Note: the PDK is modified. The flow below ran on ASAP7 with modified .lib files, in which the cells' delays, pin capacitances and power were randomly rescaled. The results are therefore not those of the original ASAP7. The other PDK files (.lef, .gds, wire RC) are unchanged.

==> src/rtl/u8out_wrsched_if.sv <==
// Capture bus from the MAC lanes and byte write port toward output memory.
// The scheduler connects as slave.
interface u8out_wrsched_if #(
  parameter int Np = 32,
  parameter int AW = 29
) ();
  logic                   acvalid;
  logic [Np-1:0]          oen;
  logic [Np-1:0][AW-1:0]  out_adr;
  logic [Np-1:0][7:0]     accd;
  logic                   out_rdy;
  logic                   mw_valid;
  logic [AW-1:0]          mw_adr;
  logic [7:0]             mw_data;
  logic                   mw_ready;

  modport master (
    output acvalid, oen, out_adr, accd, mw_ready,
    input  out_rdy, mw_valid, mw_adr, mw_data
  );

  modport slave (
    input  acvalid, oen, out_adr, accd, mw_ready,
    output out_rdy, mw_valid, mw_adr, mw_data
  );
endinterface

==> src/rtl/u8out_wrsched.sv <==
// Double-banked output write scheduler: captures Np lane results per acvalid
// and drains them as serial byte writes in capture order.
module u8out_wrsched #(
  parameter int Np = 32,
  parameter int AW = 29,
  parameter int CW = 16
) (
  input  logic                clk,
  input  logic                rst,
  u8out_wrsched_if.slave      bus,
  output logic                busy,
  output logic [CW-1:0]       wcount,
  output logic                ovf
);
  localparam int LW = (Np > 1) ? $clog2(Np) : 1;

  typedef enum logic [1:0] {IDLE, LOAD, WRITE} state_t;

  state_t                 state;
  logic [1:0]             bank_full;
  logic [Np-1:0]          bank_oen [2];
  logic [Np-1:0][AW-1:0]  bank_adr [2];
  logic [Np-1:0][7:0]     bank_dat [2];
  logic                   rd_ptr;
  logic [LW-1:0]          cur;

  logic                   cap_req;
  logic                   cap_ok;
  logic                   cap_bank;
  logic                   handshake;
  logic                   drain_done;
  logic [Np-1:0]          pend_load;
  logic [Np-1:0]          pend_next;
  logic [LW-1:0]          lane_load;
  logic [LW-1:0]          lane_next;
  logic                   any_next;
  logic [1:0]             full_nxt;

  assign cap_req    = bus.acvalid && (|bus.oen);
  // Full status is taken before the edge, so a bank freed this edge is not reusable yet.
  assign cap_ok     = cap_req && !(&bank_full);
  assign cap_bank   = bank_full[0];
  assign handshake  = (state == WRITE) && bus.mw_ready;
  assign drain_done = handshake && !any_next;
  assign busy       = (|bank_full) || (state != IDLE);

  always_comb begin
    pend_load = bank_oen[rd_ptr];
    pend_next = pend_load;
    pend_next[cur] = 1'b0;
    lane_load = '0;
    lane_next = '0;
    for (int unsigned i = 0; i < Np; i++) begin
      if (pend_load[Np-1-i]) lane_load = LW'(Np-1-i);
      if (pend_next[Np-1-i]) lane_next = LW'(Np-1-i);
    end
    any_next = |pend_next;
  end

  always_comb begin
    full_nxt = bank_full;
    if (drain_done) full_nxt[rd_ptr] = 1'b0;
    if (cap_ok)     full_nxt[cap_bank] = 1'b1;
  end

  always_ff @(posedge clk) begin
    if (cap_ok) begin
      bank_adr[cap_bank] <= bus.out_adr;
      bank_dat[cap_bank] <= bus.accd;
    end
  end

  always_ff @(posedge clk or posedge rst) begin
    if (rst) begin
      state        <= IDLE;
      bank_full    <= '0;
      bank_oen[0]  <= '0;
      bank_oen[1]  <= '0;
      rd_ptr       <= 1'b0;
      cur          <= '0;
      bus.out_rdy  <= 1'b0;
      bus.mw_valid <= 1'b0;
      bus.mw_adr   <= '0;
      bus.mw_data  <= '0;
      wcount       <= '0;
      ovf          <= 1'b0;
    end else begin
      bank_full   <= full_nxt;
      bus.out_rdy <= !(&full_nxt);
      if (cap_req && (&bank_full)) ovf <= 1'b1;

      if (drain_done)
        rd_ptr <= ~rd_ptr;
      else if (cap_ok && (bank_full == 2'b00))
        rd_ptr <= 1'b0;

      case (state)
        IDLE: begin
          if (bank_full[rd_ptr]) state <= LOAD;
        end
        LOAD: begin
          cur          <= lane_load;
          bus.mw_adr   <= bank_adr[rd_ptr][lane_load];
          bus.mw_data  <= bank_dat[rd_ptr][lane_load];
          bus.mw_valid <= 1'b1;
          state        <= WRITE;
        end
        WRITE: begin
          if (bus.mw_ready) begin
            wcount                <= wcount + CW'(1);
            bank_oen[rd_ptr][cur] <= 1'b0;
            if (any_next) begin
              cur         <= lane_next;
              bus.mw_adr  <= bank_adr[rd_ptr][lane_next];
              bus.mw_data <= bank_dat[rd_ptr][lane_next];
            end else begin
              bus.mw_valid <= 1'b0;
              state        <= bank_full[~rd_ptr] ? LOAD : IDLE;
            end
          end
        end
        default: state <= IDLE;
      endcase

      if (cap_ok) bank_oen[cap_bank] <= bus.oen;
    end
  end
endmodule

==> src/flat_wrapper.sv <==
// flat-port wrapper written by rule: the top's interface ports become plain ports
module u8out_wrsched_flat 
#(
  parameter int Np = 32,
  parameter int AW = 29,
  parameter int CW = 16
)
  (clk, rst, busy, wcount, ovf, bus_acvalid, bus_oen, bus_out_adr, bus_accd, bus_mw_ready, bus_out_rdy, bus_mw_valid, bus_mw_adr, bus_mw_data);
  u8out_wrsched_if #(.Np(Np), .AW(AW)) bus_i ();
  input  logic clk;
  input  logic rst;
  output logic busy;
  output logic [CW-1:0] wcount;
  output logic ovf;
  input wire logic [$bits(bus_i.acvalid)-1:0] bus_acvalid;
  input wire logic [$bits(bus_i.oen)-1:0] bus_oen;
  input wire logic [$bits(bus_i.out_adr)-1:0] bus_out_adr;
  input wire logic [$bits(bus_i.accd)-1:0] bus_accd;
  input wire logic [$bits(bus_i.mw_ready)-1:0] bus_mw_ready;
  output wire logic [$bits(bus_i.out_rdy)-1:0] bus_out_rdy;
  output wire logic [$bits(bus_i.mw_valid)-1:0] bus_mw_valid;
  output wire logic [$bits(bus_i.mw_adr)-1:0] bus_mw_adr;
  output wire logic [$bits(bus_i.mw_data)-1:0] bus_mw_data;
  assign bus_i.acvalid = bus_acvalid;
  assign bus_i.oen = bus_oen;
  assign bus_i.out_adr = bus_out_adr;
  assign bus_i.accd = bus_accd;
  assign bus_i.mw_ready = bus_mw_ready;
  assign bus_out_rdy = bus_i.out_rdy;
  assign bus_mw_valid = bus_i.mw_valid;
  assign bus_mw_adr = bus_i.mw_adr;
  assign bus_mw_data = bus_i.mw_data;
  u8out_wrsched #(.Np(Np), .AW(AW), .CW(CW)) u_core (.clk(clk), .rst(rst), .bus(bus_i), .busy(busy), .wcount(wcount), .ovf(ovf));
endmodule
==> config.mk <==
export PLATFORM = asap7
export DESIGN_NAME = u8out_wrsched_flat
export DESIGN_NICKNAME = d
export VERILOG_FILES = /design/src/rtl/u8out_wrsched_if.sv /design/src/rtl/u8out_wrsched.sv /design/src/flat_wrapper.sv
export SDC_FILE = /design/constraint.sdc
export NUM_CORES = 2
export LEC_CHECK = 0
export BUFFER_PORTS_ARGS = -buffer_cell BUFx2_ASAP7_75t_R
export CAP_MARGIN = 10
export CELL_PAD_IN_SITES_DETAIL_PLACEMENT = 1
export CELL_PAD_IN_SITES_GLOBAL_PLACEMENT = 2
export CORE_ASPECT_RATIO = 1.5
export CORE_MARGIN = 1.5
export CORE_UTILIZATION = 25
export CORNER = WC
export CTS_BUF_LIST = BUFx8_ASAP7_75t_R
export DETAILED_ROUTE_END_ITERATION = 10
export PLACE_DENSITY_LB_ADDON = 0.08
export SYNTH_ARGS = -nofsm -noshare
export SYNTH_HDL_FRONTEND = slang
export SYNTH_SLANG_ARGS = --single-unit
export WC_NLDM_LIB_FILES = /design/modified/asap7sc7p5t_AO_RVT_SS_nldm_211120.lib /design/modified/asap7sc7p5t_INVBUF_RVT_SS_nldm_220122.lib /design/modified/asap7sc7p5t_OA_RVT_SS_nldm_211120.lib /design/modified/asap7sc7p5t_SIMPLE_RVT_SS_nldm_211120.lib /design/modified/asap7sc7p5t_SEQ_RVT_SS_nldm_220123.lib
==> constraint.sdc <==
# times in ps, capacitances in fF
create_clock -name clk -period 1450 [get_ports clk]
set_clock_uncertainty 15 [all_clocks]
set_input_delay 290 -clock clk [delete_from_list [all_inputs] [get_ports clk]]
set_output_delay 290 -clock clk [all_outputs]
set_load 2 [all_outputs]
==> asap7_excerpts/config.mk <==
# Excerpt of asap7/config.mk
# The design's config.mk overrides what is set with ?=.
export DONT_USE_CELLS          = *x1p*_ASAP7* *xp*_ASAP7*
export DONT_USE_CELLS          += SDF* ICG*
export IO_PLACER_H             ?= M4
export IO_PLACER_V             ?= M5
export PLACE_DENSITY ?= 0.60
export MIN_ROUTING_LAYER       ?= M2
export MIN_CLK_ROUTING_LAYER   ?= M4
export MAX_ROUTING_LAYER       ?= M7
==> asap7_excerpts/tech.lef <==
# Excerpt of asap7/lef/asap7_tech_1x_201209.lef
LAYER M2
  TYPE ROUTING ;
  DIRECTION HORIZONTAL ;
  WIDTH 0.018 ;
  PITCH 0.045 0.036 ;
END M2
LAYER M3
  TYPE ROUTING ;
  DIRECTION VERTICAL ;
  PITCH 0.036 ;
  WIDTH 0.018 ;
END M3
LAYER M4
  TYPE ROUTING ;
  DIRECTION HORIZONTAL ;
  PITCH 0.048 ;
  WIDTH 0.024 ;
END M4
LAYER M5
  TYPE ROUTING ;
  DIRECTION VERTICAL ;
  PITCH 0.048 ;
  WIDTH 0.024 ;
END M5
LAYER M6
  TYPE ROUTING ;
  DIRECTION HORIZONTAL ;
  PITCH 0.064 ;
  WIDTH 0.032 ;
END M6
LAYER M7
  TYPE ROUTING ;
  DIRECTION VERTICAL ;
  PITCH 0.064 ;
  WIDTH 0.032 ;
  TYPE ROUTING ;
  DIRECTION VERTICAL ;
END M7
# Excerpt of asap7/lef/asap7sc7p5t_28_R_1x_220121a.lef
SITE asap7sc7p5t
  CLASS CORE ;
  SIZE 0.054 BY 0.270 ;
END asap7sc7p5t
==> asap7_excerpts/setRC.tcl <==
# Excerpt of asap7/setRC.tcl
# Resistance in kohm and capacitance in fF, per um of wire. Final timing uses extracted values instead.
set_layer_rc -layer M2 -resistance 4.62311E-02 -capacitance 1.84542E-01
set_layer_rc -layer M3 -resistance 3.63251E-02 -capacitance 1.53955E-01
set_layer_rc -layer M4 -resistance 2.03083E-02 -capacitance 1.89434E-01
set_layer_rc -layer M5 -resistance 1.93005E-02 -capacitance 1.71593E-01
set_layer_rc -layer M6 -resistance 1.18619E-02 -capacitance 1.76146E-01
set_layer_rc -layer M7 -resistance 1.25311E-02 -capacitance 1.47030E-01
set_wire_rc -signal -resistance 3.23151E-02 -capacitance 1.73323E-01
set_wire_rc -clock -resistance 5.13971E-02 -capacitance 1.44549E-01
==> asap7_excerpts/modified/cells.lib <==
/* Modified .lib (not the original ASAP7 values) */
/* An excerpt, not the whole library; the values are the modified ones that the flow read. It holds,
   for a selection of cell families, the type with the most total area after synthesis. It also
   covers part of the worst setup path after layout. Delay tables are given for some arcs of that
   path, cut to the rows and columns near its slews and loads. Where several tables fit an arc's
   edges, the slowest sets its delay; tables that set no delay on this path are left out. The other
   tables are samples, cut to their first index points. Units and nominal conditions, the same in
   each file, are given once. Other cells, attributes and tables are omitted. */
/* /design/modified/asap7sc7p5t_AO_RVT_SS_nldm_211120.lib (modified) */
library (asap7sc7p5t_AO_RVT_SS_nldm_211120) {
  delay_model : table_lookup;
  capacitive_load_unit (1,ff);
  leakage_power_unit : "1pW";
  time_unit : "1ps";
  voltage_unit : "1V";
  input_threshold_pct_fall : 50;
  input_threshold_pct_rise : 50;
  nom_voltage : 0.63;
  output_threshold_pct_fall : 50;
  output_threshold_pct_rise : 50;
  slew_lower_threshold_pct_fall : 10;
  slew_lower_threshold_pct_rise : 10;
  slew_upper_threshold_pct_fall : 90;
  slew_upper_threshold_pct_rise : 90;
  lu_table_template (delay_template_7x7_x1) {
    variable_1 : input_net_transition;
    variable_2 : total_output_net_capacitance;
  }
  power_lut_template (power_template_7x7_x1) {
    variable_1 : input_transition_time;
    variable_2 : total_output_net_capacitance;
  }
  cell (AO21x1_ASAP7_75t_R) {
    area : 0.08748;
    leakage_power () {
      value : 1404.1;
    }
    pin (Y) {
      direction : output;
      function : "(A1 * A2) + (B)";
      timing () {
        related_pin : "A2";
        timing_sense : positive_unate;
        timing_type : combinational;
        cell_fall (delay_template_7x7_x1) {
          index_1 ("40, 80");
          index_2 ("1.44, 2.88");
          values ( \
            "59.7234, 70.7414", \
            "71.1342, 82.5916" \
          );
        }
      }
      internal_power () {
        related_pin : "B";
        when : "(!A1 * !A2)";
        rise_power (power_template_7x7_x1) {
          index_1 ("5, 10");
          index_2 ("0.72, 1.44, 2.88");
          values ( \
            "0.0891728, 0.0920981, 0.0943337", \
            "0.0865898, 0.0896282, 0.0920751" \
          );
        }
      }
    }
    pin (A1) {
      direction : input;
      capacitance : 0.391025;
    }
    pin (A2) {
      direction : input;
      capacitance : 0.401472;
    }
    pin (B) {
      direction : input;
      capacitance : 0.402147;
    }
  }
}
/* /design/modified/asap7sc7p5t_INVBUF_RVT_SS_nldm_220122.lib (modified) */
library (asap7sc7p5t_INVBUF_RVT_SS_nldm_211120) {
  lu_table_template (delay_template_7x7_x1) {
    variable_1 : input_net_transition;
    variable_2 : total_output_net_capacitance;
  }
  power_lut_template (power_template_7x7_x1) {
    variable_1 : input_transition_time;
    variable_2 : total_output_net_capacitance;
  }
  cell (BUFx12f_ASAP7_75t_R) {
    area : 0.26244;
    pin (Y) {
      direction : output;
      function : "A";
      timing () {
        related_pin : "A";
        timing_sense : positive_unate;
        timing_type : combinational;
        cell_fall (delay_template_7x7_x1) {
          index_1 ("10, 20, 40, 80");
          index_2 ("5.76, 11.52, 23.04");
          values ( \
            "39.7778, 45.1916, 54.3446", \
            "45.3325, 50.7626, 59.8162", \
            "56.0121, 61.5668, 70.678", \
            "71.5531, 77.406, 86.9594" \
          );
        }
      }
    }
    pin (A) {
      direction : input;
      capacitance : 1.80591;
    }
  }
  cell (BUFx2_ASAP7_75t_R) {
    area : 0.0729;
    leakage_power () {
      value : 2734.55;
    }
    pin (Y) {
      direction : output;
      function : "A";
      internal_power () {
        related_pin : "A";
        rise_power (power_template_7x7_x1) {
          index_1 ("5, 10, 20");
          index_2 ("1.44, 2.88");
          values ( \
            "0.0780524, 0.0816075", \
            "0.0769734, 0.0804093", \
            "0.0745993, 0.0775109" \
          );
        }
      }
    }
    pin (A) {
      direction : input;
      capacitance : 0.420395;
    }
  }
  cell (INVx1_ASAP7_75t_R) {
    area : 0.04374;
    leakage_power () {
      value : 1223.38;
    }
    pin (Y) {
      direction : output;
      function : "!A";
      timing () {
        related_pin : "A";
        timing_sense : negative_unate;
        timing_type : combinational;
        cell_rise (delay_template_7x7_x1) {
          index_1 ("5, 10, 20");
          index_2 ("0.72, 1.44");
          values ( \
            "10.9296, 16.0856", \
            "12.8761, 18.0676", \
            "16.731, 22.0317" \
          );
        }
      }
    }
    pin (A) {
      direction : input;
      capacitance : 0.601917;
    }
  }
}
/* /design/modified/asap7sc7p5t_OA_RVT_SS_nldm_211120.lib (modified) */
library (asap7sc7p5t_OA_RVT_SS_nldm_211120) {
  lu_table_template (delay_template_7x7_x1) {
    variable_1 : input_net_transition;
    variable_2 : total_output_net_capacitance;
  }
  cell (OA211x2_ASAP7_75t_R) {
    area : 0.11664;
    leakage_power () {
      value : 3209.95;
    }
    pin (Y) {
      direction : output;
      function : "(A1 * B * C) + (A2 * B * C)";
    }
    pin (A1) {
      direction : input;
      capacitance : 0.362014;
    }
    pin (A2) {
      direction : input;
      capacitance : 0.385122;
    }
    pin (B) {
      direction : input;
      capacitance : 0.291954;
    }
    pin (C) {
      direction : input;
      capacitance : 0.300125;
    }
  }
  cell (OAI22x1_ASAP7_75t_R) {
    area : 0.1458;
    pin (Y) {
      direction : output;
      function : "(!A1 * !A2) + (!B1 * !B2)";
      timing () {
        related_pin : "A1";
        timing_sense : negative_unate;
        timing_type : combinational;
        when : "(!A2 * B1 * !B2)";
        cell_rise (delay_template_7x7_x1) {
          index_1 ("5, 10, 20");
          index_2 ("0.72, 1.44, 2.88");
          values ( \
            "18.9883, 24.8645, 36.3734", \
            "20.4596, 26.3997, 37.9942", \
            "23.3617, 29.2727, 40.9863" \
          );
        }
      }
    }
    pin (A1) {
      direction : input;
      capacitance : 0.789098;
    }
    pin (A2) {
      direction : input;
      capacitance : 0.899832;
    }
    pin (B1) {
      direction : input;
      capacitance : 0.720139;
    }
    pin (B2) {
      direction : input;
      capacitance : 0.830776;
    }
  }
}
/* /design/modified/asap7sc7p5t_SIMPLE_RVT_SS_nldm_211120.lib (modified) */
library (asap7sc7p5t_SIMPLE_RVT_SS_nldm_211120) {
  lu_table_template (delay_template_7x7_x1) {
    variable_1 : input_net_transition;
    variable_2 : total_output_net_capacitance;
  }
  cell (AND2x2_ASAP7_75t_R) {
    area : 0.08748;
    leakage_power () {
      value : 2529.48;
    }
    pin (Y) {
      direction : output;
      function : "(A * B)";
      timing () {
        related_pin : "A";
        timing_sense : positive_unate;
        timing_type : combinational;
        cell_fall (delay_template_7x7_x1) {
          index_1 ("10, 20, 40");
          index_2 ("1.44, 2.88");
          values ( \
            "54.254, 62.4549", \
            "60.3831, 68.6033", \
            "73.1987, 81.3882" \
          );
        }
      }
    }
    pin (A) {
      direction : input;
      capacitance : 0.487771;
    }
    pin (B) {
      direction : input;
      capacitance : 0.534523;
    }
  }
  cell (NAND2x1_ASAP7_75t_R) {
    area : 0.08748;
    leakage_power () {
      value : 1111.69;
    }
    pin (Y) {
      direction : output;
      function : "(!A) + (!B)";
    }
    pin (A) {
      direction : input;
      capacitance : 0.721421;
    }
    pin (B) {
      direction : input;
      capacitance : 0.721066;
    }
  }
  cell (NAND3x1_ASAP7_75t_R) {
    area : 0.16038;
    pin (Y) {
      direction : output;
      function : "(!A) + (!B) + (!C)";
      timing () {
        related_pin : "C";
        timing_sense : negative_unate;
        timing_type : combinational;
        cell_fall (delay_template_7x7_x1) {
          index_1 ("10, 20, 40");
          index_2 ("0.72, 1.44, 2.88");
          values ( \
            "24.3859, 29.8276, 40.5915", \
            "28.6443, 34.1957, 45.0021", \
            "34.441, 40.7105, 52.32" \
          );
        }
      }
    }
    pin (A) {
      direction : input;
      capacitance : 0.940134;
    }
    pin (B) {
      direction : input;
      capacitance : 0.913466;
    }
    pin (C) {
      direction : input;
      capacitance : 0.873038;
    }
  }
  cell (NOR2x1_ASAP7_75t_R) {
    area : 0.08748;
    leakage_power () {
      value : 2407.5;
    }
    pin (Y) {
      direction : output;
      function : "(!A * !B)";
      timing () {
        related_pin : "A";
        timing_sense : negative_unate;
        timing_type : combinational;
        cell_rise (delay_template_7x7_x1) {
          index_1 ("5, 10");
          index_2 ("0.72, 1.44");
          values ( \
            "20.2198, 26.9625", \
            "22.5864, 29.379" \
          );
        }
      }
    }
    pin (A) {
      direction : input;
      capacitance : 0.893195;
    }
    pin (B) {
      direction : input;
      capacitance : 0.907871;
    }
  }
  cell (OR3x1_ASAP7_75t_R) {
    area : 0.08748;
    leakage_power () {
      value : 2006.91;
    }
    pin (Y) {
      direction : output;
      function : "(A) + (B) + (C)";
    }
    pin (A) {
      direction : input;
      capacitance : 0.477786;
    }
    pin (B) {
      direction : input;
      capacitance : 0.444486;
    }
    pin (C) {
      direction : input;
      capacitance : 0.444939;
    }
  }
  cell (OR3x2_ASAP7_75t_R) {
    area : 0.10206;
    pin (Y) {
      direction : output;
      function : "(A) + (B) + (C)";
      timing () {
        related_pin : "B";
        timing_sense : positive_unate;
        timing_type : combinational;
        cell_fall (delay_template_7x7_x1) {
          index_1 ("10, 20, 40, 80");
          index_2 ("1.44, 2.88");
          values ( \
            "91.0703, 101.882", \
            "94.6722, 105.459", \
            "101.779, 112.574", \
            "116.507, 127.399" \
          );
        }
      }
    }
    pin (A) {
      direction : input;
      capacitance : 0.478274;
    }
    pin (B) {
      direction : input;
      capacitance : 0.442621;
    }
    pin (C) {
      direction : input;
      capacitance : 0.468318;
    }
  }
  cell (TIEHIx1_ASAP7_75t_R) {
    area : 0.04374;
    leakage_power () {
      value : 1.55736;
    }
    pin (H) {
      direction : output;
      function : "1";
    }
  }
  cell (XNOR2x2_ASAP7_75t_R) {
    area : 0.16038;
    leakage_power () {
      value : 4821.54;
    }
    pin (Y) {
      direction : output;
      function : "(A * B) + (!A * !B)";
      timing () {
        related_pin : "A";
        timing_sense : positive_unate;
        timing_type : combinational;
        when : "B";
        cell_rise (delay_template_7x7_x1) {
          index_1 ("5, 10, 20");
          index_2 ("1.44, 2.88, 5.76");
          values ( \
            "48.3389, 57.2598, 72.6737", \
            "50.3449, 59.2691, 74.6844", \
            "54.2988, 63.2066, 78.6267" \
          );
        }
      }
    }
    pin (A) {
      direction : input;
      capacitance : 0.748819;
    }
    pin (B) {
      direction : input;
      capacitance : 0.712797;
    }
  }
}
/* /design/modified/asap7sc7p5t_SEQ_RVT_SS_nldm_220123.lib (modified) */
library (asap7sc7p5t_SEQ_RVT_SS_nldm_220123) {
  lu_table_template (delay_template_7x7) {
    variable_1 : input_net_transition;
    variable_2 : total_output_net_capacitance;
  }
  power_lut_template (passive_power_template_7x1) {
    variable_1 : input_transition_time;
  }
  cell (DFFASRHQNx1_ASAP7_75t_R) {
    area : 0.37908;
    pin (QN) {
      direction : output;
      function : "IQN";
      timing () {
        related_pin : "CLK";
        timing_sense : non_unate;
        timing_type : rising_edge;
        cell_fall (delay_template_7x7) {
          index_1 ("20, 40");
          index_2 ("0.72, 1.44, 2.88");
          values ( \
            "125.383, 139.035, 159.772", \
            "135.465, 149.116, 169.867" \
          );
        }
      }
    }
    pin (CLK) {
      direction : input;
      capacitance : 0.420963;
    }
    pin (D) {
      direction : input;
      capacitance : 0.511977;
    }
    pin (RESETN) {
      direction : input;
      capacitance : 0.682904;
    }
    pin (SETN) {
      direction : input;
      capacitance : 0.995618;
    }
    ff (IQN,IQNN) {
      clear : "!SETN";
      clocked_on : "CLK";
      next_state : "!D";
      preset : "!RESETN";
    }
  }
  cell (DFFHQNx1_ASAP7_75t_R) {
    area : 0.2916;
    leakage_power () {
      value : 3494.55;
    }
    pin (QN) {
      direction : output;
      function : "IQN";
    }
    pin (CLK) {
      direction : input;
      capacitance : 0.433239;
      internal_power () {
        when : "(!D * !QN)";
        fall_power (passive_power_template_7x1) {
          index_1 ("5, 10");
          values ( \
            "0.338476, 0.336899" \
          );
        }
      }
    }
    pin (D) {
      direction : input;
      capacitance : 0.508984;
    }
    ff (IQN,IQNN) {
      clocked_on : "CLK";
      next_state : "!D";
    }
  }
}
(results with the modified .lib)
Yosys cells after proc, flatten, opt, wreduce, memory -nomap -nowiden
Memory sizes are Yosys's and may differ from the RTL's.
Index checks and enable logic that the tools add are counted.
Word-level totals
  bits in writable memories: 2368
  input bits: 1220
  memories kept: 2
  word-level logic and storage cells: 189
  register bits after elaboration: 130
Memories
  u_core.bank_adr: depth 2, width 928, read ports 1, clocked after Yosys merged registers in 0, write ports 1, RTL line u8out_wrsched.sv:22  | logic [Np-1:0][AW-1:0] bank_adr [2];
  u_core.bank_dat: depth 2, width 256, read ports 1, clocked after Yosys merged registers in 0, write ports 1, RTL line u8out_wrsched.sv:23  | logic [Np-1:0][7:0] bank_dat [2];
Cells by class
  bitwise gates (word level): 10
  mux-type cells: 116
  eq/ne operators: 6
  reduce and logical (&&, ||, !) cells: 29
  add/sub/neg operators: 1
  $lt $le $gt $ge: 13
Operators with widths (count)
  5-bit 2-to-1 mux: 66
  29-bit binary-select mux with 5-bit select: 2
  64-bit 2-to-1 mux: 3
  32-bit 2-to-1 mux: 5
  29-bit 2-to-1 mux: 4
  8-bit binary-select mux with 5-bit select: 2
  64-bit AND: 1
  64-bit bitwise mux: 1
  32-bit demux with 1-bit select: 2
  64-bit inverter: 1
  32-bit OR reduction: 2
  29-bit one-hot mux with 2 select lines: 1
  32-bit AND: 1
  8-bit 2-to-1 mux: 4
  32-bit inverter: 1
  5-bit by 6-bit < comparator with 1-bit output (second input constant): 3
  16-bit by 1-bit adder with 16-bit output (second input constant): 1
  8-bit one-hot mux with 2 select lines: 1
  1-bit 2-to-1 mux: 14
  1-bit logical AND: 11
  2-bit 2-to-1 mux: 5
  5-bit one-hot mux with 2 select lines: 1
  3-bit AND reduction: 3
  1-bit by 2-bit < comparator with 1-bit output (second input constant): 3
  23 further kinds: 37

Logic depth before layout (Yosys ltp)
  depth in word-level cells: 43
  mapped depth: 19
  depth with buffers taken out: 13

Worst setup path before layout
No wires, ideal clock.
  path kind: reg2reg
  start point: reg u_core.cur[1]
  end point: reg u_core.bus.mw_adr[7] (netlist name)
  cell stages (with the launch flop): 18
  setup time: 52.1 ps
  path slack: 181.1 ps
  data arrival time: 1201.7 ps
  buffers on the path: 4
  data required time: 1382.9 ps
  cell sequence: DFFASRHQNx1 -> BUFx3 -> INVx2 -> AND5x1 -> OR2x2 -> OAI21x1 -> AO21x1 -> AO21x1 -> AO221x1 -> AO21x1 -> BUFx3 -> NAND2x2 -> BUFx3 -> BUFx2 -> AOI211x1 -> OAI21x1 -> AND5x1 -> OA31x2
On the way
  longest elaborated chain between the ends: 43
  elaborated cells between the ends (all ways): 47
RTL lines
  start, declared: RTL line u8out_wrsched.sv:25  | logic [LW-1:0] cur;
  start signal, assigned: RTL line u8out_wrsched.sv:102  | cur <= lane_load;
  start signal, assigned: RTL line u8out_wrsched.sv:113  | cur <= lane_next;
  5-bit by 6-bit < comparator with 1-bit output (implied by the code) or 5-bit by 1-bit >= comparator with 1-bit output (tied branches): RTL line u8out_wrsched.sv:50  | pend_next[cur] = 1'b0;
  1-bit logical AND (implied by the code): RTL line u8out_wrsched.sv:50
  1-bit 2-to-1 mux (implied by the code): RTL line u8out_wrsched.sv:50
  1-bit demux with 5-bit select (*): RTL line u8out_wrsched.sv:50
  32-bit inverter (no source line) (*)
  32-bit AND (no source line) (*)
  5-bit 2-to-1 mux (32 in series): RTL line u8out_wrsched.sv:55  | if (pend_next[Np-1-i]) lane_next = LW'(Np-1-i);
  29-bit binary-select mux with 5-bit select: RTL line u8out_wrsched.sv:114  | bus.mw_adr <= bank_adr[rd_ptr][lane_next];
  29-bit 2-to-1 mux (implied by the code): RTL line u8out_wrsched.sv:114
  29-bit 2-to-1 mux: RTL line u8out_wrsched.sv:112  | if (any_next) begin
  29-bit 2-to-1 mux: RTL line u8out_wrsched.sv:109  | if (bus.mw_ready) begin
  29-bit one-hot mux with 2 select lines: RTL line u8out_wrsched.sv:97  | case (state)
Mark *: on every way between the ends. The rest lies on a longest branch, timed or not. The select of a mux whose other input is x is not followed.
A chain may end at the register's enable or synchronous reset.

Final worst setup path
  start point: reg u_core.rd_ptr
  end point: reg u_core.bus.mw_adr[11] (netlist name)
On the way
  longest elaborated chain between the ends: 42
  elaborated cells between the ends (all ways): 80
RTL lines
  start, declared: RTL line u8out_wrsched.sv:24  | logic rd_ptr;
  start signal, assigned: RTL line u8out_wrsched.sv:93  | rd_ptr <= ~rd_ptr;
  1-bit inverter with 2-bit output (implied by the code): RTL line u8out_wrsched.sv:48  | pend_load = bank_oen[rd_ptr];
  32-bit 2-to-1 mux (implied by the code) (3 in series): RTL line u8out_wrsched.sv:48
  32-bit AND (no source line)
  5-bit 2-to-1 mux (32 in series): RTL line u8out_wrsched.sv:55
  29-bit binary-select mux with 5-bit select: RTL line u8out_wrsched.sv:114
  29-bit 2-to-1 mux (implied by the code): RTL line u8out_wrsched.sv:114
  29-bit 2-to-1 mux: RTL line u8out_wrsched.sv:112
  29-bit 2-to-1 mux: RTL line u8out_wrsched.sv:109
  29-bit one-hot mux with 2 select lines: RTL line u8out_wrsched.sv:97
Parallel ways exist; a longest one is shown, timed or not. The select of a mux whose other input is x is not followed.

Use of the excerpt's cells after synthesis
Cells by type
  DFFHQNx1: count 2368, area of all instances 690.509 µm²
  AO21x1: count 4141, area of all instances 362.255 µm²
  BUFx2: count 3819, area of all instances 278.405 µm²
  NOR2x1: count 2076, area of all instances 181.608 µm²
  AND2x2: count 1253, area of all instances 109.612 µm²
  OA211x2: count 764, area of all instances 89.113 µm²
  DFFASRHQNx1: count 130, area of all instances 49.280 µm²
  NAND2x1: count 532, area of all instances 46.539 µm²
  OR3x1: count 414, area of all instances 36.217 µm²
  INVx1: count 243, area of all instances 10.629 µm²
  NAND3x1: count 11, area of all instances 1.764 µm²
  OAI22x1: count 10, area of all instances 1.458 µm²
  XNOR2x2: count 9, area of all instances 1.443 µm²
  OR3x2: count 1, area of all instances 0.102 µm²
  TIEHIx1: count 1, area of all instances 0.044 µm²
  types not in the excerpt (38): count 2026, area of all instances 235.861 µm²
  total: count 17798, area of all instances 2094.840 µm²

Cell delays on the worst setup path of the routed design
With extracted wires. A load is pins plus wire; the timer also models wire resistance, so a delay can differ from the table's value at that load.
Launch
  path kind: reg2reg
  clock arrival at the launching flip-flop: 361.5 ps
Arc by arc
  DFFASRHQNx1: timing arc CLK->QN, edges rise->fall, input wire delay 0.0 ps, input slew 32.2 ps, output load 1.51 fF, cell delay 146.2 ps, arrival at the output 507.7 ps
  BUFx6f: timing arc A->Y, edges fall->fall, input wire delay 0.1 ps, input slew 66.1 ps, output load 9.98 fF, cell delay 77.4 ps, arrival at the output 585.2 ps
  BUFx12f: timing arc A->Y, edges fall->fall, input wire delay 0.5 ps, input slew 42.5 ps, output load 5.27 fF, cell delay 56.1 ps, arrival at the output 641.7 ps
  AND2x2: timing arc A->Y, edges fall->fall, input wire delay 2.0 ps, input slew 21.8 ps, output load 0.54 fF, cell delay 56.4 ps, arrival at the output 700.1 ps
  AO21x1: timing arc B->Y, edges fall->fall, input wire delay 0.0 ps, input slew 21.8 ps, output load 2.07 fF, cell delay 60.3 ps, arrival at the output 760.4 ps
  BUFx6f: timing arc A->Y, edges fall->fall, input wire delay 0.2 ps, input slew 42.3 ps, output load 1.81 fF, cell delay 54.6 ps, arrival at the output 815.2 ps
  OAI22x1: timing arc A1->Y, edges fall->rise, input wire delay 0.1 ps, input slew 17.5 ps, output load 0.73 fF, cell delay 22.7 ps, arrival at the output 838.1 ps
  OA211x2: timing arc A2->Y, edges rise->rise, input wire delay 0.1 ps, input slew 44.0 ps, output load 1.03 fF, cell delay 57.4 ps, arrival at the output 895.5 ps
  OA222x2: timing arc B1->Y, edges rise->rise, input wire delay 0.1 ps, input slew 23.8 ps, output load 1.52 fF, cell delay 64.9 ps, arrival at the output 960.6 ps
  NAND3x1: timing arc C->Y, edges rise->fall, input wire delay 0.2 ps, input slew 30.9 ps, output load 1.20 fF, cell delay 35.7 ps, arrival at the output 996.5 ps
  AO21x1: timing arc A2->Y, edges fall->fall, input wire delay 0.2 ps, input slew 44.4 ps, output load 1.66 fF, cell delay 62.5 ps, arrival at the output 1059.3 ps
  AND3x4: timing arc B->Y, edges fall->fall, input wire delay 0.3 ps, input slew 34.9 ps, output load 3.78 fF, cell delay 87.2 ps, arrival at the output 1146.8 ps
  OR3x2: timing arc B->Y, edges fall->fall, input wire delay 1.4 ps, input slew 37.1 ps, output load 1.96 fF, cell delay 104.6 ps, arrival at the output 1252.9 ps
  BUFx6f: timing arc A->Y, edges fall->fall, input wire delay 0.1 ps, input slew 44.8 ps, output load 6.36 fF, cell delay 63.1 ps, arrival at the output 1316.1 ps
  BUFx12f: timing arc A->Y, edges fall->fall, input wire delay 1.9 ps, input slew 30.9 ps, output load 13.24 fF, cell delay 53.5 ps, arrival at the output 1371.5 ps
  BUFx12f: timing arc A->Y, edges fall->fall, input wire delay 11.0 ps, input slew 48.3 ps, output load 8.24 fF, cell delay 60.9 ps, arrival at the output 1443.3 ps
  BUFx6f: timing arc A->Y, edges fall->fall, input wire delay 2.2 ps, input slew 27.2 ps, output load 4.46 fF, cell delay 51.2 ps, arrival at the output 1496.7 ps
  OA211x2: timing arc C->Y, edges fall->fall, input wire delay 1.0 ps, input slew 24.7 ps, output load 0.83 fF, cell delay 72.4 ps, arrival at the output 1570.1 ps
  OAI21x1: timing arc A2->Y, edges fall->rise, input wire delay 0.1 ps, input slew 25.6 ps, output load 7.36 fF, cell delay 73.9 ps, arrival at the output 1644.1 ps
  AND5x2: timing arc A->Y, edges rise->rise, input wire delay 6.4 ps, input slew 147.7 ps, output load 4.33 fF, cell delay 147.4 ps, arrival at the output 1797.9 ps
  OA31x2: timing arc A1->Y, edges rise->rise, input wire delay 1.9 ps, input slew 83.1 ps, output load 0.58 fF, cell delay 73.9 ps, arrival at the output 1873.7 ps
End of the path
  data arrival time: 1873.7 ps
  data required time: 1760.7 ps
  path slack: -113.0 ps

(results with the modified .lib)
==> run metrics <==
Yosys top cell area share=33.0%; Final Slew Violations=0; CTS Buffer Depth=5; IO buf count=1276; post-synthesis sequential area ratio=35.3%; sequential share of power=16.0%; commonest non-fill, non-tap cell in the layout=BUFx2; PD cells=3550 mW/mm^2; post-synth cell types=53; normalized max-slew margin=17.0%; commonest non-fill, non-tap cells in the layout=BUFx2, AO21x1, DFFHQNx1, NOR2x1, AND2x2; Data required, critical path=1761 ps; # clock sinks=2498; Rows=414; final hold violation count=0; Placed Cells=17688; startpoint class of the critical path=flip-flop; die width=77.7 microns; Routed WL=109000 microns; #FFs+latches synth=2498; Worst EP arrival=1874 ps; HPWL after DPL=86100 microns; Finished Core Util=29.9%; Clock Tree Root=BUFx8; All-Layer GR Usage=13.9%; average instance area after synthesis=0.118 sq um; Critical Path Start=u_core.rd_ptr$_DFFE_PP0P_; M4 Wirelength=5730 microns; M2 WL=39600 microns; die footprint=0.00895 sq mm; switching share of power=52.0%; RSZ-0062 raised after global routing=true; worst-path fanout max=7; cell area after synthesis=0.00209 sq mm; Routed Antenna Nets=0; worst-skew pair later-pin latency=379 ps; # IOs=1277; synthesized instance count=17798; worst hold start=bus_accd[191]; H-tree Lvls=5; Psw=4.60 mW; status=complete, but fails checks; GPL Wtd Cong=0.650; VDD IR-drop max=2.40 mV; largest cells by area after synthesis=DFFHQNx1, AO21x1, BUFx2, NOR2x1, AND2x2; initial core utilization=25.1%; worst r2r path cells=20; fraction of layout cells with a size suffix above 1=46.5%; die height=115 microns; Reg clk slew, reported paths=33 ps; # DRC=0; Final Critical Period=1563 ps; core outline area=0.00835 sq mm; pin count of the biggest net entering global routing=66; Cell Int Power=4.22 mW; CTS tree=done; max-cap violations=0; drt pass-1 iters=6; crit share post-route=108%; CTS buffer count=396; Final #Nets=22257; vias in the first global route=158629; Finished Layout Cells=22542; vias per cell=7.91; Final WS setup=-113 ps; M3 WL=58400 microns; final setup fails=37; Setup Total Neg Slack=-3370 ps; synth warn=1; worst min path class=input pin to flip-flop; actual slew at the worst max-slew pin=266 ps; initial DRC count=3130; Worst R2R Start=u_core.rd_ptr$_DFFE_PP0P_; failing checks=setup timing; routed vias=178408; drt wl/cell=4.85 microns; leading area contributor after synthesis=DFFHQNx1; Clock Power Share=13.2%; Crit. End Element=flip-flop; Layout area overhead=19.0%; hold path depth=3; WHS=33.7 ps; combinational share of power=70.9%; kind of critical path=flip-flop to flip-flop; pre-CTS setup slack=-246 ps; grt total ovfl=0; first-pass GRT wire length=138000 microns; Pleak=40400 nW; Antenna diodes=0; fmax=640 MHz
[final timing paths]
check	endpoint	slack, ps
worst max-delay path	u_core.bus.mw_adr[11]$_DFFE_PP0P_	-113
worst min-delay path	u_core.bank_dat[1][191]$_DFFE_PP_	34
worst max register to register	u_core.bus.mw_adr[11]$_DFFE_PP0P_	-113
worst min register to register	u_core.bank_dat[1][240]$_DFFE_PP_	98
max in group asynchronous	u_core.bus.mw_adr[21]$_DFFE_PP0P_	1189
min in group asynchronous	u_core.wcount[9]$_DFFE_PP0P_	93
[logic make-up (layout without fill, tap and decap cells)]
kind of cell              after synthesis  in the layout  synth area share [%]
other                                   1            130               0.00209
buffers and inverters                4145           7516                  14.2
xor gates and xnor gates               10             10                0.0773
and+or+nand+nor                      4753           4753                  20.1
AOI/OAI and AO/OA                    6391           6391                  30.3
DFF                                  2498           2498                  35.3
[state kept, by name, indices dropped and copies added (netlist names)]
name and cells:
u_core.ovf 1, u_core.bank_oen 64, u_core.bank_full 2, u_core.bus.out_rdy 1
u_core.bank_adr 1856, u_core.wcount 16, u_core.bus.mw_data 8, u_core.bus.mw_adr 29
u_core.cur 5, u_core.rd_ptr 1, u_core.bank_dat 512, u_core.bus.mw_valid 1
u_core.state 2
[critical path, stage by stage (launching register included)]
cell and delay, ps:
DFFASRHQNx1 146, BUFx6f 77, BUFx12f 56, AND2x2 56, AO21x1 60, BUFx6f 55, OAI22x1 23, OA211x2 57
OA222x2 65, NAND3x1 36, AO21x1 63, AND3x4 87, OR3x2 105, BUFx6f 63, BUFx12f 54, BUFx12f 61
BUFx6f 51, OA211x2 72, OAI21x1 74, AND5x2 147, OA31x2 74
[what timing repair did]
| item | CTS | global route |
|---|---|---|
| gates cloned | 0 | 22 |
| pin swaps | 30 | 88 |
| setup buffers | 10 | 35 |
| gates resized for setup | 102 | 167 |
| setup endpoints to repair | 37 | 38 |
| hold buffers | 3672 | 458 |
| hold endpoints to repair | 2467 | 470 |
[power groups by stage]
stage               sequential [mW]  combinational, mW  clock (mW)
floorplan                      1.44               3.72           0
global placement               1.46               5.85           0
detailed placement             1.46               5.83           0
CTS                            1.41               6.02        1.19
global route                   1.42               6.43        1.26
finish                         1.41               6.28        1.17
[Yosys cell counts, drive strengths merged]
cell type / instances
AO22: 2
AO211: 2
OR2: 10
OR4: 46
OR3: 415
AND4: 28
INV: 247
DFFHQN: 2368
AND3: 287
DFFASRHQN: 130
TIEHI: 1
OR5: 5
NOR2: 2077
OAI21: 417
NAND2: 533
AND2: 1254
AO32: 30
AOI22: 12
XNOR2: 10
NAND3: 11
OA22: 15
OA222: 2
AOI21: 121
OA221: 2
BUF: 3898
AO33: 2
AOI221: 2
OA33: 4
AO221: 72
AND5: 75
OA21: 575
AOI211: 173
NOR3: 12
OA211: 764
OAI22: 10
AO31: 3
AO21: 4142
OA31: 41
[metrics by stage]
step / instance area [sq um] / power [mW]
final: 2490 / 8.86
after global routing: 2490 / 9.11
after floorplan: 2100 / 5.16
after detailed placement: 2070 / 7.28
after global placement: 2070 / 7.31
after CTS: 2440 / 8.63
[per-layer routing]
metal  global-route usage [%]  share of wire (%)  vias to the layer above
M1                          -                  -                    64614
M2                       27.2                 36                   104447
M3                       31.8                 53                     7594
M5                       4.89                5.2                       12
M7                          0              0.010                        -
M4                       3.00                5.2                     1731
M6                          0                  0                       10
[final cells by class]
type | count | area, sq um
tap | 1244 | 36.3
clock buffer | 489 | 85.6
tie | 130 | 5.69
timing repair buffer | 6610 | 541
multi-input combinational | 11154 | 1070
fill | 47195 | 5850
clock inverter | 170 | 8.22
inverter | 247 | 11.0
sequential | 2498 | 740
(Power assumes the default switching activity.)
